`src/rtl/tt_um_rr_request_arbiter.sv`:
```
// Round-robin / fixed-priority request arbiter with registered status outputs.
// Optional hold-limit timeout enabled by defining ARB_HOLD_TIMEOUT_EN.
module tt_um_rr_request_arbiter (
  input  logic       clk,
  input  logic       rst_n,
  input  logic       ena,
  input  logic [7:0] ui_in,
  input  logic [7:0] uio_in,
  output logic [7:0] uo_out,
  output logic [7:0] uio_out,
  output logic [7:0] uio_oe
);

  typedef enum logic {
    IDLE  = 1'b0,
    GRANT = 1'b1
  } state_e;

  state_e     state_q;
  logic [2:0] gnt_idx_q;
  logic [2:0] ptr_q;
  logic       tmo_q;

  logic       release_in;
  logic       mode_in;
  logic       timeout_hit;
  logic       grant_end;
  logic [2:0] win_idx;
  logic [2:0] cand_idx;

  assign release_in = uio_in[0];
  assign mode_in    = uio_in[1];

  // Round-robin: scan offsets high to low so the smallest offset from ptr_q wins.
  always_comb begin
    // NOTE: every combinational output gets a default first, so no path leaves it unassigned (no latch).
    win_idx  = '0;
    cand_idx = '0;
    if (mode_in) begin
      for (int i = 0; i < 8; i++) begin
        if (ui_in[i]) win_idx = 3'(i);
      end
    end else begin
      for (int i = 7; i >= 0; i--) begin
        cand_idx = ptr_q + 3'(i);
        if (ui_in[cand_idx]) win_idx = cand_idx;
      end
    end
  end

`ifdef ARB_HOLD_TIMEOUT_EN
  logic [3:0] hold_cnt_q;
  logic [3:0] hold_lim;
  logic       unused_ok;

  assign hold_lim    = uio_in[7:4];
  // hold_cnt_q counts completed GRANT cycles, so the L-th cycle sees L-1.
  assign timeout_hit = (state_q == GRANT) && (hold_lim != 4'd0) &&
                       (hold_cnt_q == hold_lim - 4'd1);
  assign unused_ok   = &{1'b0, ena, uio_in[3:2]};

  always_ff @(posedge clk) begin
    if (!rst_n) begin
      hold_cnt_q <= '0;
    end else if (state_q == IDLE) begin
      hold_cnt_q <= '0;
    end else begin
      hold_cnt_q <= hold_cnt_q + 4'd1;
    end
  end
`else
  logic unused_ok;

  assign timeout_hit = 1'b0;
  assign unused_ok   = &{1'b0, ena, uio_in[7:2]};
`endif

  assign grant_end = release_in | ~ui_in[gnt_idx_q] | timeout_hit;

  // NOTE: reset is synchronous, so it lives inside the clocked branch rather than the sensitivity list.
  always_ff @(posedge clk) begin
    if (!rst_n) begin
      state_q   <= IDLE;
      gnt_idx_q <= '0;
      ptr_q     <= '0;
      tmo_q     <= 1'b0;
    end else begin
      tmo_q <= 1'b0;
      case (state_q)
        IDLE: begin
          if (|ui_in) begin
            state_q   <= GRANT;
            gnt_idx_q <= win_idx;
          end
        end
        GRANT: begin
          if (grant_end) begin
            state_q <= IDLE;
            ptr_q   <= gnt_idx_q + 3'd1;
            tmo_q   <= timeout_hit;
          end
        end
        default: state_q <= IDLE;
      endcase
    end
  end

  assign uo_out  = {tmo_q, ptr_q, (state_q == GRANT), gnt_idx_q};
  assign uio_out = 8'h00;
  assign uio_oe  = 8'h00;

endmodule

```
`config.mk`:
```
export PLATFORM = ihp-sg13g2
export DESIGN_NAME = tt_um_rr_request_arbiter
export DESIGN_NICKNAME = d
export VERILOG_FILES = /design/src/rtl/tt_um_rr_request_arbiter.sv
export SDC_FILE = /design/constraint.sdc
export NUM_CORES = 1
export LEC_CHECK = 0
export ABC_AREA = 1
export BUFFER_PORTS_ARGS = -buffer_cell sg13g2_buf_4
export CORE_UTILIZATION = 25
export CTS_CLUSTER_SIZE = 8
export DETAILED_ROUTE_END_ITERATION = 16
export SETUP_SLACK_MARGIN = 0.3
export SLEW_MARGIN = 20
export SYNTH_ARGS = -nofsm -noshare
export SYNTH_HDL_FRONTEND = slang
export SYNTH_SLANG_ARGS = --single-unit
```
`constraint.sdc`:
```
create_clock -name clk -period 3.3 [get_ports clk]
set_input_delay 0.99 -clock clk [delete_from_list [all_inputs] [get_ports clk]]
set_output_delay 0.99 -clock clk [all_outputs]
set_load 0.01 [all_outputs]
```
==> impl_metrics.env, run 1 <==
export IMPL_status="completed"
export IMPL_clock_latency_ns=0.16
export IMPL_drt_iter0_drc=99
export IMPL_p_leak_nw=369
export IMPL_firstDrtPassIters=4
export IMPL_grt_first_pass_wirelength_um=7650
export IMPL_clk_pin_slew_ns=0.04
export IMPL_yosys_top_cells_area="nand2_1 (19%), dfrbpq_1 (16%), nand3_1 (8.5%)"
export IMPL_fin_skew_ns=0.00317
export IMPL_cts_tree="done"
export IMPL_place_gp_congestion=0.491
export IMPL_start_util_pct=25.6
export IMPL_cts_setup_buffers=0
export IMPL_grt_max_degree=9
export IMPL_port_buffers=18
export IMPL_via_count=1259
export IMPL_core_area_um2=8320
export IMPL_yosys_warnings=1
export IMPL_dp_final_hpwl_um=4040
export IMPL_yosysMostFrequentCell="nand2_1"
export IMPL_postCtsResizedCells=0
export IMPL_cp_data_arrival_time_ns=2.05
export IMPL_num_tap_cells=0
export IMPL_yosysTopAreaCell="nand2_1"
export IMPL_syn_cell_area_um2=2130
export IMPL_crit_path_start="ui_in[6]"
export IMPL_rr_startpoint="ptr_q[0]"
export IMPL_critical_path_max_stage_delay_ns=0.11
export IMPL_antenna_found_initial=0
export IMPL_drv_slew=0
export IMPL_dr_wl_metal4_um=44
export IMPL_slew_headroom_pct=89.2
export IMPL_drv_fanout=0
export IMPL_fill_cells=614
export IMPL_ys_seq_elements=7
export IMPL_num_antenna_cells=0
export IMPL_seq_area_frac_synth_pct=16.1
export IMPL_peakVddDrop_mv=2.68
export IMPL_synth_avg_cell_area_um2=9.90
export IMPL_clkSinkCount=7
export IMPL_synthFlopType="dfrbpq_1"
export IMPL_wl_per_cell_um=19.2
export IMPL_max_cap_viol_count=0
export IMPL_synth_top_cell_area_share_pct=19.4
export IMPL_vias_per_cell=5.20
export IMPL_endpoint_kind="flop"
export IMPL_setup_viol=0
export IMPL_final_util_pct=29.2
export IMPL_layout_drive_gt1_share_pct=16.5
export IMPL_power_mw=0.474
export IMPL_post_route_period_util_pct=61.1
export IMPL_rsz0062_at_grt="no"
export IMPL_fin_ws_ns=1.28
export IMPL_finalSetupTns_ns=0
export IMPL_final_antenna_net_count=0
export IMPL_grt_remaining_overflow=0
export IMPL_p_per_area_nw_per_um2=195
export IMPL_cp_cell_sequence="buf_4 -> inv_1 -> nand2_1 -> nand2_1 -> nand2_1 -> nand2_1 -> nor2_2 -> nor2b_1 -> o21ai_1 -> nand3b_1 -> nand3_1 -> nand2_1 -> nand2_1 -> nand2_1 -> nand2_1 -> a21oi_1"
export IMPL_syn_inst=215
export IMPL_finalWirelength_um=4650
export IMPL_synth_common_cells="nand2_1 (57), inv_1 (21), nand3_1 (20)"
export IMPL_min_period_ns=2.02
export IMPL_final_cells=242
export IMPL_hold_class="flop to flop"
export IMPL_io_pins=43
export IMPL_die_area_um2=16200
export IMPL_synth_distinct_cells=25
export IMPL_drc=0
export IMPL_hold_buffers=0
export IMPL_path_common_cell="nand2_1"
export IMPL_path_max_fanout=5
export IMPL_r2r_setup_slack_ns=1.65
export IMPL_die_h_um=127
export IMPL_clock_path_buffers=2
export IMPL_metal3WireLength_um=1920
export IMPL_hp_start="state_q"
export IMPL_start_kind="primary input"
export IMPL_post_place_ws_ns=1.11
export IMPL_fin_nets=262
export IMPL_h_tree_depth=1
export IMPL_cts_buffers=3
export IMPL_syn_to_final_growth_pct=14.0
export IMPL_dieWidth_um=127
export IMPL_critPathSlowestCell="nor2b_1"
export IMPL_grt_pass1_vias=1286
export IMPL_worstPathRequired_ns=3.33
export IMPL_critPathKind="primary input to flop"
export IMPL_max_slew_worst_pin_slew_ns=0.271
export IMPL_grt_util_all_layers_pct=4.14
export IMPL_rows=24
export IMPL_clock_fmax_ghz=0.496
export IMPL_wl_metal2_um=2690
export IMPL_dp_cells=238
export IMPL_cts_root_buf="buf_4"
export IMPL_hold_viol_final=0
per-stage QoR:
| stage | area, µm² | hold WS [ns] |
|---|---|---|
| 3_5_place_dp | 2380 | 0.334 |
| 4_1_cts | 2430 | 0.345 |
| 5_1_grt | 2430 | 0.359 |
| 3_3_place_gp | 2380 | 0.331 |
| 6_report | 2430 | 0.341 |
| 2_1_floorplan | 2290 | 0.302 |
final timing paths:
path,end,cells after the start
setup / recovery,gnt_idx_q[2],16
hold / removal,state_q,2
setup reg to reg,gnt_idx_q[1],18
hold reg to reg,state_q,2
sequential cells by signal (all words and copies together) (netlist names):
signal and cells:
ptr_q 3, state_q 1, gnt_idx_q 3
cell usage in the layout, fill, tap and decap left out, drive strengths merged:
cell type	synthesis	layout
a21oi	21	21
and2	1	1
and3	2	2
and4	1	1
buf	22	26
dfrbpq	7	7
inv	23	24
nand2	65	65
nand3	20	20
nand3b	2	2
nand4	1	1
nor2	21	21
nor2b	5	5
nor3	2	2
nor4	2	2
o21ai	11	11
tiehi	1	7
tielo	1	17
xnor2	6	6
xor2	1	1
layout make-up:
class	instances	area, µm²	share of cell area (%)
clock buffers	3	43.5	1.80
clock inverters	1	5.44	0.224
inverters	23	129	5.31
multi-input cells	161	1430	59.1
flip-flops and latches	7	343	14.1
tie cells	24	174	7.18
repair buffers	23	298	12.3
worst max-delay path: cells and delay by family:
| family | cells | cell delay, ns |
|---|---|---|
| buffers and inverters | 2 | 0.12 |
| AOI/OAI and AO/OA | 2 | 0.15 |
| and+or+nand+nor | 12 | 0.78 |
kinds of logic after synthesis:
kind of cell | count (synthesis) | synth area share (%)
flip-flops | 7 | 16.1
buffers and inverters | 45 | 15.9
XOR/XNOR | 7 | 4.77
AO/OA/AOI/OAI | 32 | 14.2
AND/OR/NAND/NOR | 122 | 48.4
other | 2 | 0.682
layer usage:
layer   track usage, %  up-vias  part of all wire (%)
Metal4               0        0                  0.95
Metal2            10.9      547                    58
Metal5               0        -                     0
Metal1               -      704                     -
Metal3            6.22        8                    41
power breakdown:
part | internal [mW] | switching [mW]
combinational | 0.106 | 0.168
clock | 0.0341 | 0.0198
sequential | 0.131 | 0.0141
Note: power is estimated with default switching activity, not from simulation.
==> run 2: changes to the inputs <==
==> constraint.sdc (replaced) <==
create_clock -name clk -period 1.8 [get_ports clk]
set_input_delay 0.54 -clock clk [delete_from_list [all_inputs] [get_ports clk]]
set_output_delay 0.54 -clock clk [all_outputs]
set_load 0.01 [all_outputs]
==> impl_metrics.env, run 2 (same netlist as run 1, synthesis figures left out) <==
export IMPL_p_leak_nw=353
export IMPL_endpoint_kind="flop"
export IMPL_top_regs="gnt_idx_q x3, ptr_q x3, state_q x1"
export IMPL_grt_max_degree=9
export IMPL_die_area_um2=16200
export IMPL_core_area_um2=8320
export IMPL_path_max_fanout=5
export IMPL_fin_nets=283
export IMPL_drc=0
export IMPL_drv_fanout=0
export IMPL_wl_metal2_um=2990
export IMPL_metal3WireLength_um=1910
export IMPL_cp_buffers_inverters=1
export IMPL_clock_path_buffers=2
export IMPL_dr_wl_metal4_um=240
export IMPL_layout_drive_gt1_share_pct=34.2
export IMPL_grt_util_all_layers_pct=4.33
export IMPL_fin_skew_ns=0.000250
export IMPL_clk_pin_slew_ns=0.03
export IMPL_dp_final_hpwl_um=4090
export IMPL_num_antenna_cells=0
export IMPL_place_gp_congestion=0.493
export IMPL_cp_cell_sequence="buf_8 -> nand2_1 -> nand3_1 -> nand3_1 -> nand2_2 -> nor2_2 -> o21ai_1 -> nand2_1 -> a21oi_2 -> o21ai_1 -> nand2_1 -> a21oi_2"
export IMPL_clock_fmax_ghz=0.662
export IMPL_setup_viol=0
export IMPL_syn_to_final_growth_pct=33.2
export IMPL_peakVddDrop_mv=6.46
export IMPL_drt_iter0_drc=105
export IMPL_antenna_found_initial=0
export IMPL_h_tree_depth=1
export IMPL_power_mw=1.00
export IMPL_status="completed"
export IMPL_final_seq_area_um2=348
export IMPL_num_tap_cells=0
export IMPL_grt_pass1_vias=1338
export IMPL_path_common_cell="nand2_1"
export IMPL_dieWidth_um=127
export IMPL_final_antenna_net_count=0
export IMPL_grt_first_pass_wirelength_um=8090
export IMPL_critPathTopFamily="simple AND/OR/NAND/NOR gates"
export IMPL_die_h_um=127
export IMPL_fill_cells=590
export IMPL_firstDrtPassIters=4
export IMPL_critPathKind="primary input to flop"
export IMPL_start_util_pct=25.6
export IMPL_hold_viol_final=0
export IMPL_critical_path_max_stage_delay_ns=0.12
export IMPL_via_count=1367
export IMPL_rows=24
export IMPL_cts_buffers=3
export IMPL_final_cell_mix="nand2_2 (34), nand2_1 (31), nand3_1 (20), buf_1 (20), buf_4 (19)"
export IMPL_max_cap_viol_count=0
export IMPL_io_pins=43
export IMPL_cts_tree="done"
export IMPL_slew_headroom_pct=91.3
export IMPL_drv_slew=0
export IMPL_clock_latency_ns=0.16
export IMPL_cts_root_buf="buf_4"
export IMPL_critPathSlowestCell="nand3_1"
export IMPL_vias_per_cell=5.20
export IMPL_min_period_ns=1.51
export IMPL_max_slew_worst_pin_slew_ns=0.219
export IMPL_cp_data_arrival_time_ns=1.55
export IMPL_finalSetupTns_ns=0
export IMPL_port_buffers=18
export IMPL_multiInputGateArea_um2=1560
export IMPL_p_per_area_nw_per_um2=353
export IMPL_highest_layer="Metal4"
export IMPL_rsz0062_at_grt="yes"
export IMPL_grt_remaining_overflow=0
export IMPL_wl_per_cell_um=19.5
export IMPL_start_kind="primary input"
export IMPL_finalWirelength_um=5140
export IMPL_hold_class="flop to flop"
export IMPL_clkSinkCount=7
export IMPL_post_route_period_util_pct=83.9
export IMPL_worstPathRequired_ns=1.84
export IMPL_mostFrequentLayoutCell="nand2_2"
export IMPL_hold_buffers=0
[run 2: tightest hold or removal path, stage by stage (launching register included)]
cell	delay (ns)
dfrbpq_1	0.20
nor2b_1	0.07
nor3_1	0.05
[run 2: power by group]
group,internal [mW],switching (mW)
sequential,0.242,0.0277
clock,0.0624,0.0338
combinational,0.267,0.368
total,0.571,0.430
[run 2: worst paths after layout]
check | cells after the start | from | slack, ns | endpoint
worst max-delay path | 12 | ui_in[6] | 0.29 | gnt_idx_q[0]
worst min-delay path | 2 | state_q | 0.36 | state_q
worst max register to register | 17 | ptr_q[0] | 0.32 | gnt_idx_q[1]
worst min register to register | 2 | state_q | 0.36 | state_q
[run 2: per-stage QoR]
step	instances	area (µm²)	utilization, %	hold slack [ns]	setup slack [ns]
after floorplan	237	2290	-	0.302	0.327
after global placement	239	2380	28.7	0.329	0.0815
after detailed placement	239	2380	28.7	0.354	0.0600
after CTS	250	2550	30.6	0.364	0.304
after global routing	263	2840	34.1	0.400	0.193
final	263	2840	34.1	0.362	0.289
[run 2: what timing repair did]
item / in CTS / in global routing
pin swaps: 7 / 30
gates resized for setup: 18 / 43
setup endpoints to repair: 3 / 3
setup buffers: 7 / 13
endpoints found under the hold margin: 0 / 0
[run 2: final cells by class]
class                      instances  area share (%)
inverter                          23            5.50
tie                               24            6.14
multi-input combinational        161            55.2
timing repair buffer              44            19.2
clock inverter                     1           0.192
sequential                         7            12.3
clock buffer                       3            1.54
[run 2: metal layers]
layer | GRT usage [%] | up-vias
Metal1 | - | 748
Metal2 | 11.8 | 577
Metal3 | 6.18 | 42
Metal4 | 0.0594 | 0
Metal5 | 0 | -
==> run 3: changes to the inputs <==
==> constraint.sdc (replaced) <==
create_clock -name clk -period 1.58 [get_ports clk]
set_input_delay 0.474 -clock clk [delete_from_list [all_inputs] [get_ports clk]]
set_output_delay 0.474 -clock clk [all_outputs]
set_load 0.01 [all_outputs]
==> impl_metrics.env, run 3 (same netlist as run 1, synthesis figures left out) <==
export IMPL_antenna_found_initial=0
export IMPL_drv_fanout=0
export IMPL_final_util_pct=36.9
export IMPL_critical_path_max_stage_delay_ns=0.13
export IMPL_seq_power_share_pct=25.9
export IMPL_syn_to_final_growth_pct=44.2
export IMPL_mostFrequentLayoutCell="buf_1"
export IMPL_grt_util_all_layers_pct=4.43
export IMPL_clock_fmax_ghz=0.708
export IMPL_start_util_pct=25.6
export IMPL_reg2regPathDepth=18
export IMPL_path_common_cell="nand2_1"
export IMPL_clk_pin_slew_ns=0.03
export IMPL_clock_path_buffers=2
export IMPL_drc=0
export IMPL_grt_pass1_vias=1395
export IMPL_rows=24
export IMPL_p_int_mw=0.692
export IMPL_p_leak_nw=340
export IMPL_min_period_ns=1.41
export IMPL_place_gp_congestion=0.490
export IMPL_layout_drive_gt1_share_pct=29.7
export IMPL_endpoint="gnt_idx_q[2]"
export IMPL_io_pins=43
export IMPL_cts_tree="done"
export IMPL_finalWirelength_um=5250
export IMPL_p_sw_share_pct=41.4
export IMPL_grt_remaining_overflow=0
export IMPL_fin_nets=310
export IMPL_cp_data_arrival_time_ns=1.46
export IMPL_worstPathRequired_ns=1.62
export IMPL_h_tree_depth=1
export IMPL_post_route_period_util_pct=89.4
export IMPL_dieWidth_um=127
export IMPL_rsz0062_at_grt="yes"
export IMPL_peakVddDrop_mv=2.49
export IMPL_cts_root_buf="buf_4"
export IMPL_top_regs="gnt_idx_q x3, ptr_q x3, state_q x1"
export IMPL_grt_first_pass_wirelength_um=8200
export IMPL_max_cap_viol_count=0
export IMPL_num_tap_cells=0
export IMPL_clkSinkCount=7
export IMPL_max_slew_worst_pin_slew_ns=0.181
export IMPL_final_cell_mix="buf_1 (42), nand2_1 (39), nand2_2 (26)"
export IMPL_hold_viol_final=0
export IMPL_drt_iter0_drc=109
export IMPL_switching_power_mw=0.490
export IMPL_slew_headroom_pct=92.8
export IMPL_start_kind="primary input"
export IMPL_hold_class="flop to flop"
export IMPL_r2r_setup_slack_ns=0.18
export IMPL_num_antenna_cells=0
export IMPL_power_frac_comb_pct=64.3
export IMPL_cts_buffers=3
export IMPL_post_dp_cell_area_um2=2650
export IMPL_clock_latency_ns=0.16
export IMPL_path_max_fanout=3
export IMPL_die_area_um2=16200
export IMPL_cp_cell_sequence="buf_8 -> nand2_1 -> nand3_1 -> nand3_1 -> buf_1 -> nand2_1 -> o21ai_1 -> nand3b_1 -> nand3_1 -> nand2_1 -> nand2_1 -> nand2_1 -> nand2_1 -> a21oi_1"
export IMPL_grt_max_degree=8
export IMPL_critPathSlowestCell="o21ai_1"
export IMPL_critPathKind="primary input to flop"
export IMPL_firstDrtPassIters=4
export IMPL_fin_skew_ns=0.00109
export IMPL_r2r_end="gnt_idx_q[1]"
export IMPL_port_buffers=18
export IMPL_die_h_um=127
export IMPL_crit_path_start="ui_in[4]"
export IMPL_core_area_um2=8320
export IMPL_via_count=1456
export IMPL_setup_viol=0
export IMPL_wl_per_cell_um=18.1
export IMPL_clkPwrFrac_pct=9.7
export IMPL_whs_ns=0.350
export IMPL_final_antenna_net_count=0
export IMPL_drv_slew=0
export IMPL_dp_final_hpwl_um=4350
export IMPL_p_per_area_nw_per_um2=385
export IMPL_rr_startpoint="ptr_q[0]"
export IMPL_status="completed"
export IMPL_fin_area_um2=3070
export IMPL_vias_per_cell=5.02
export IMPL_endpoint_kind="flop"
## run 3: changes by cell type in the layout (fill, tap and decap cells not counted), sizes merged
cell	change
buf	+27
## run 3: metal layers
layer / global-route usage, % / wire (µm) / up-vias
Metal1: - / - / 802
Metal2: 12.2 / 3080 / 612
Metal3: 6.27 / 1950 / 42
Metal4: 0 / 222 / 0
Metal5: 0 / 0 / -
## run 3: repair_timing
action | 4_1_cts | 5_1_grt
hold buffers | 0 | 0
setup buffers | 11 | 8
setup endpoints to repair | 3 | 6
gates resized for setup | 25 | 16
gates cloned | 0 | 0
pin swaps | 20 | 15
## run 3: layout make-up
cell class	count	area, µm²
Fill cell	587	5250
Multi-Input combinational cell	161	1520
Timing Repair Buffer	71	800
Sequential cell	7	347
Inverter	23	178
Tie cell	24	174
Clock buffer	3	43.5
Clock inverter	1	5.44
## run 3: worst max-delay path, delay by kind of cell
family / cells / cell delay (ns)
AOI/OAI and AO/OA: 2 / 0.19
buffers and inverters: 2 / 0.14
and+or+nand+nor: 10 / 0.65
## run 3: stage by stage
| stage | TNS (ns) | worst slack (ns) | total power [mW] | std cells |
|---|---|---|---|---|
| 2_1_floorplan | 0 | 0.190 | 0.771 | 237 |
| 3_3_place_gp | -0.0208 | -0.0208 | 0.938 | 267 |
| 3_5_place_dp | -0.0863 | -0.0439 | 0.950 | 267 |
| 4_1_cts | 0 | 0.188 | 1.13 | 282 |
| 5_1_grt | 0 | 0.0531 | 1.28 | 290 |
| 6_report | 0 | 0.167 | 1.18 | 290 |
## run 3: worst min path at each step
stage / from / to / slack (ns) / cells past startpoint
global route: state_q / state_q / 0.37 / 2
finish: state_q / state_q / 0.35 / 2
floorplan: state_q / state_q / 0.30 / 2
detailed placement: state_q / state_q / 0.33 / 2
global placement: state_q / state_q / 0.33 / 2
CTS: state_q / state_q / 0.34 / 2
## run 3: power groups by stage
stage                     Clock, mW  Combinational (mW)  Sequential [mW]
final                         0.115               0.761            0.307
after floorplan                   0               0.472            0.299
after global placement            0               0.633            0.305
after detailed placement          0               0.645            0.305
after global routing          0.125               0.848            0.310
after CTS                     0.118               0.708            0.305
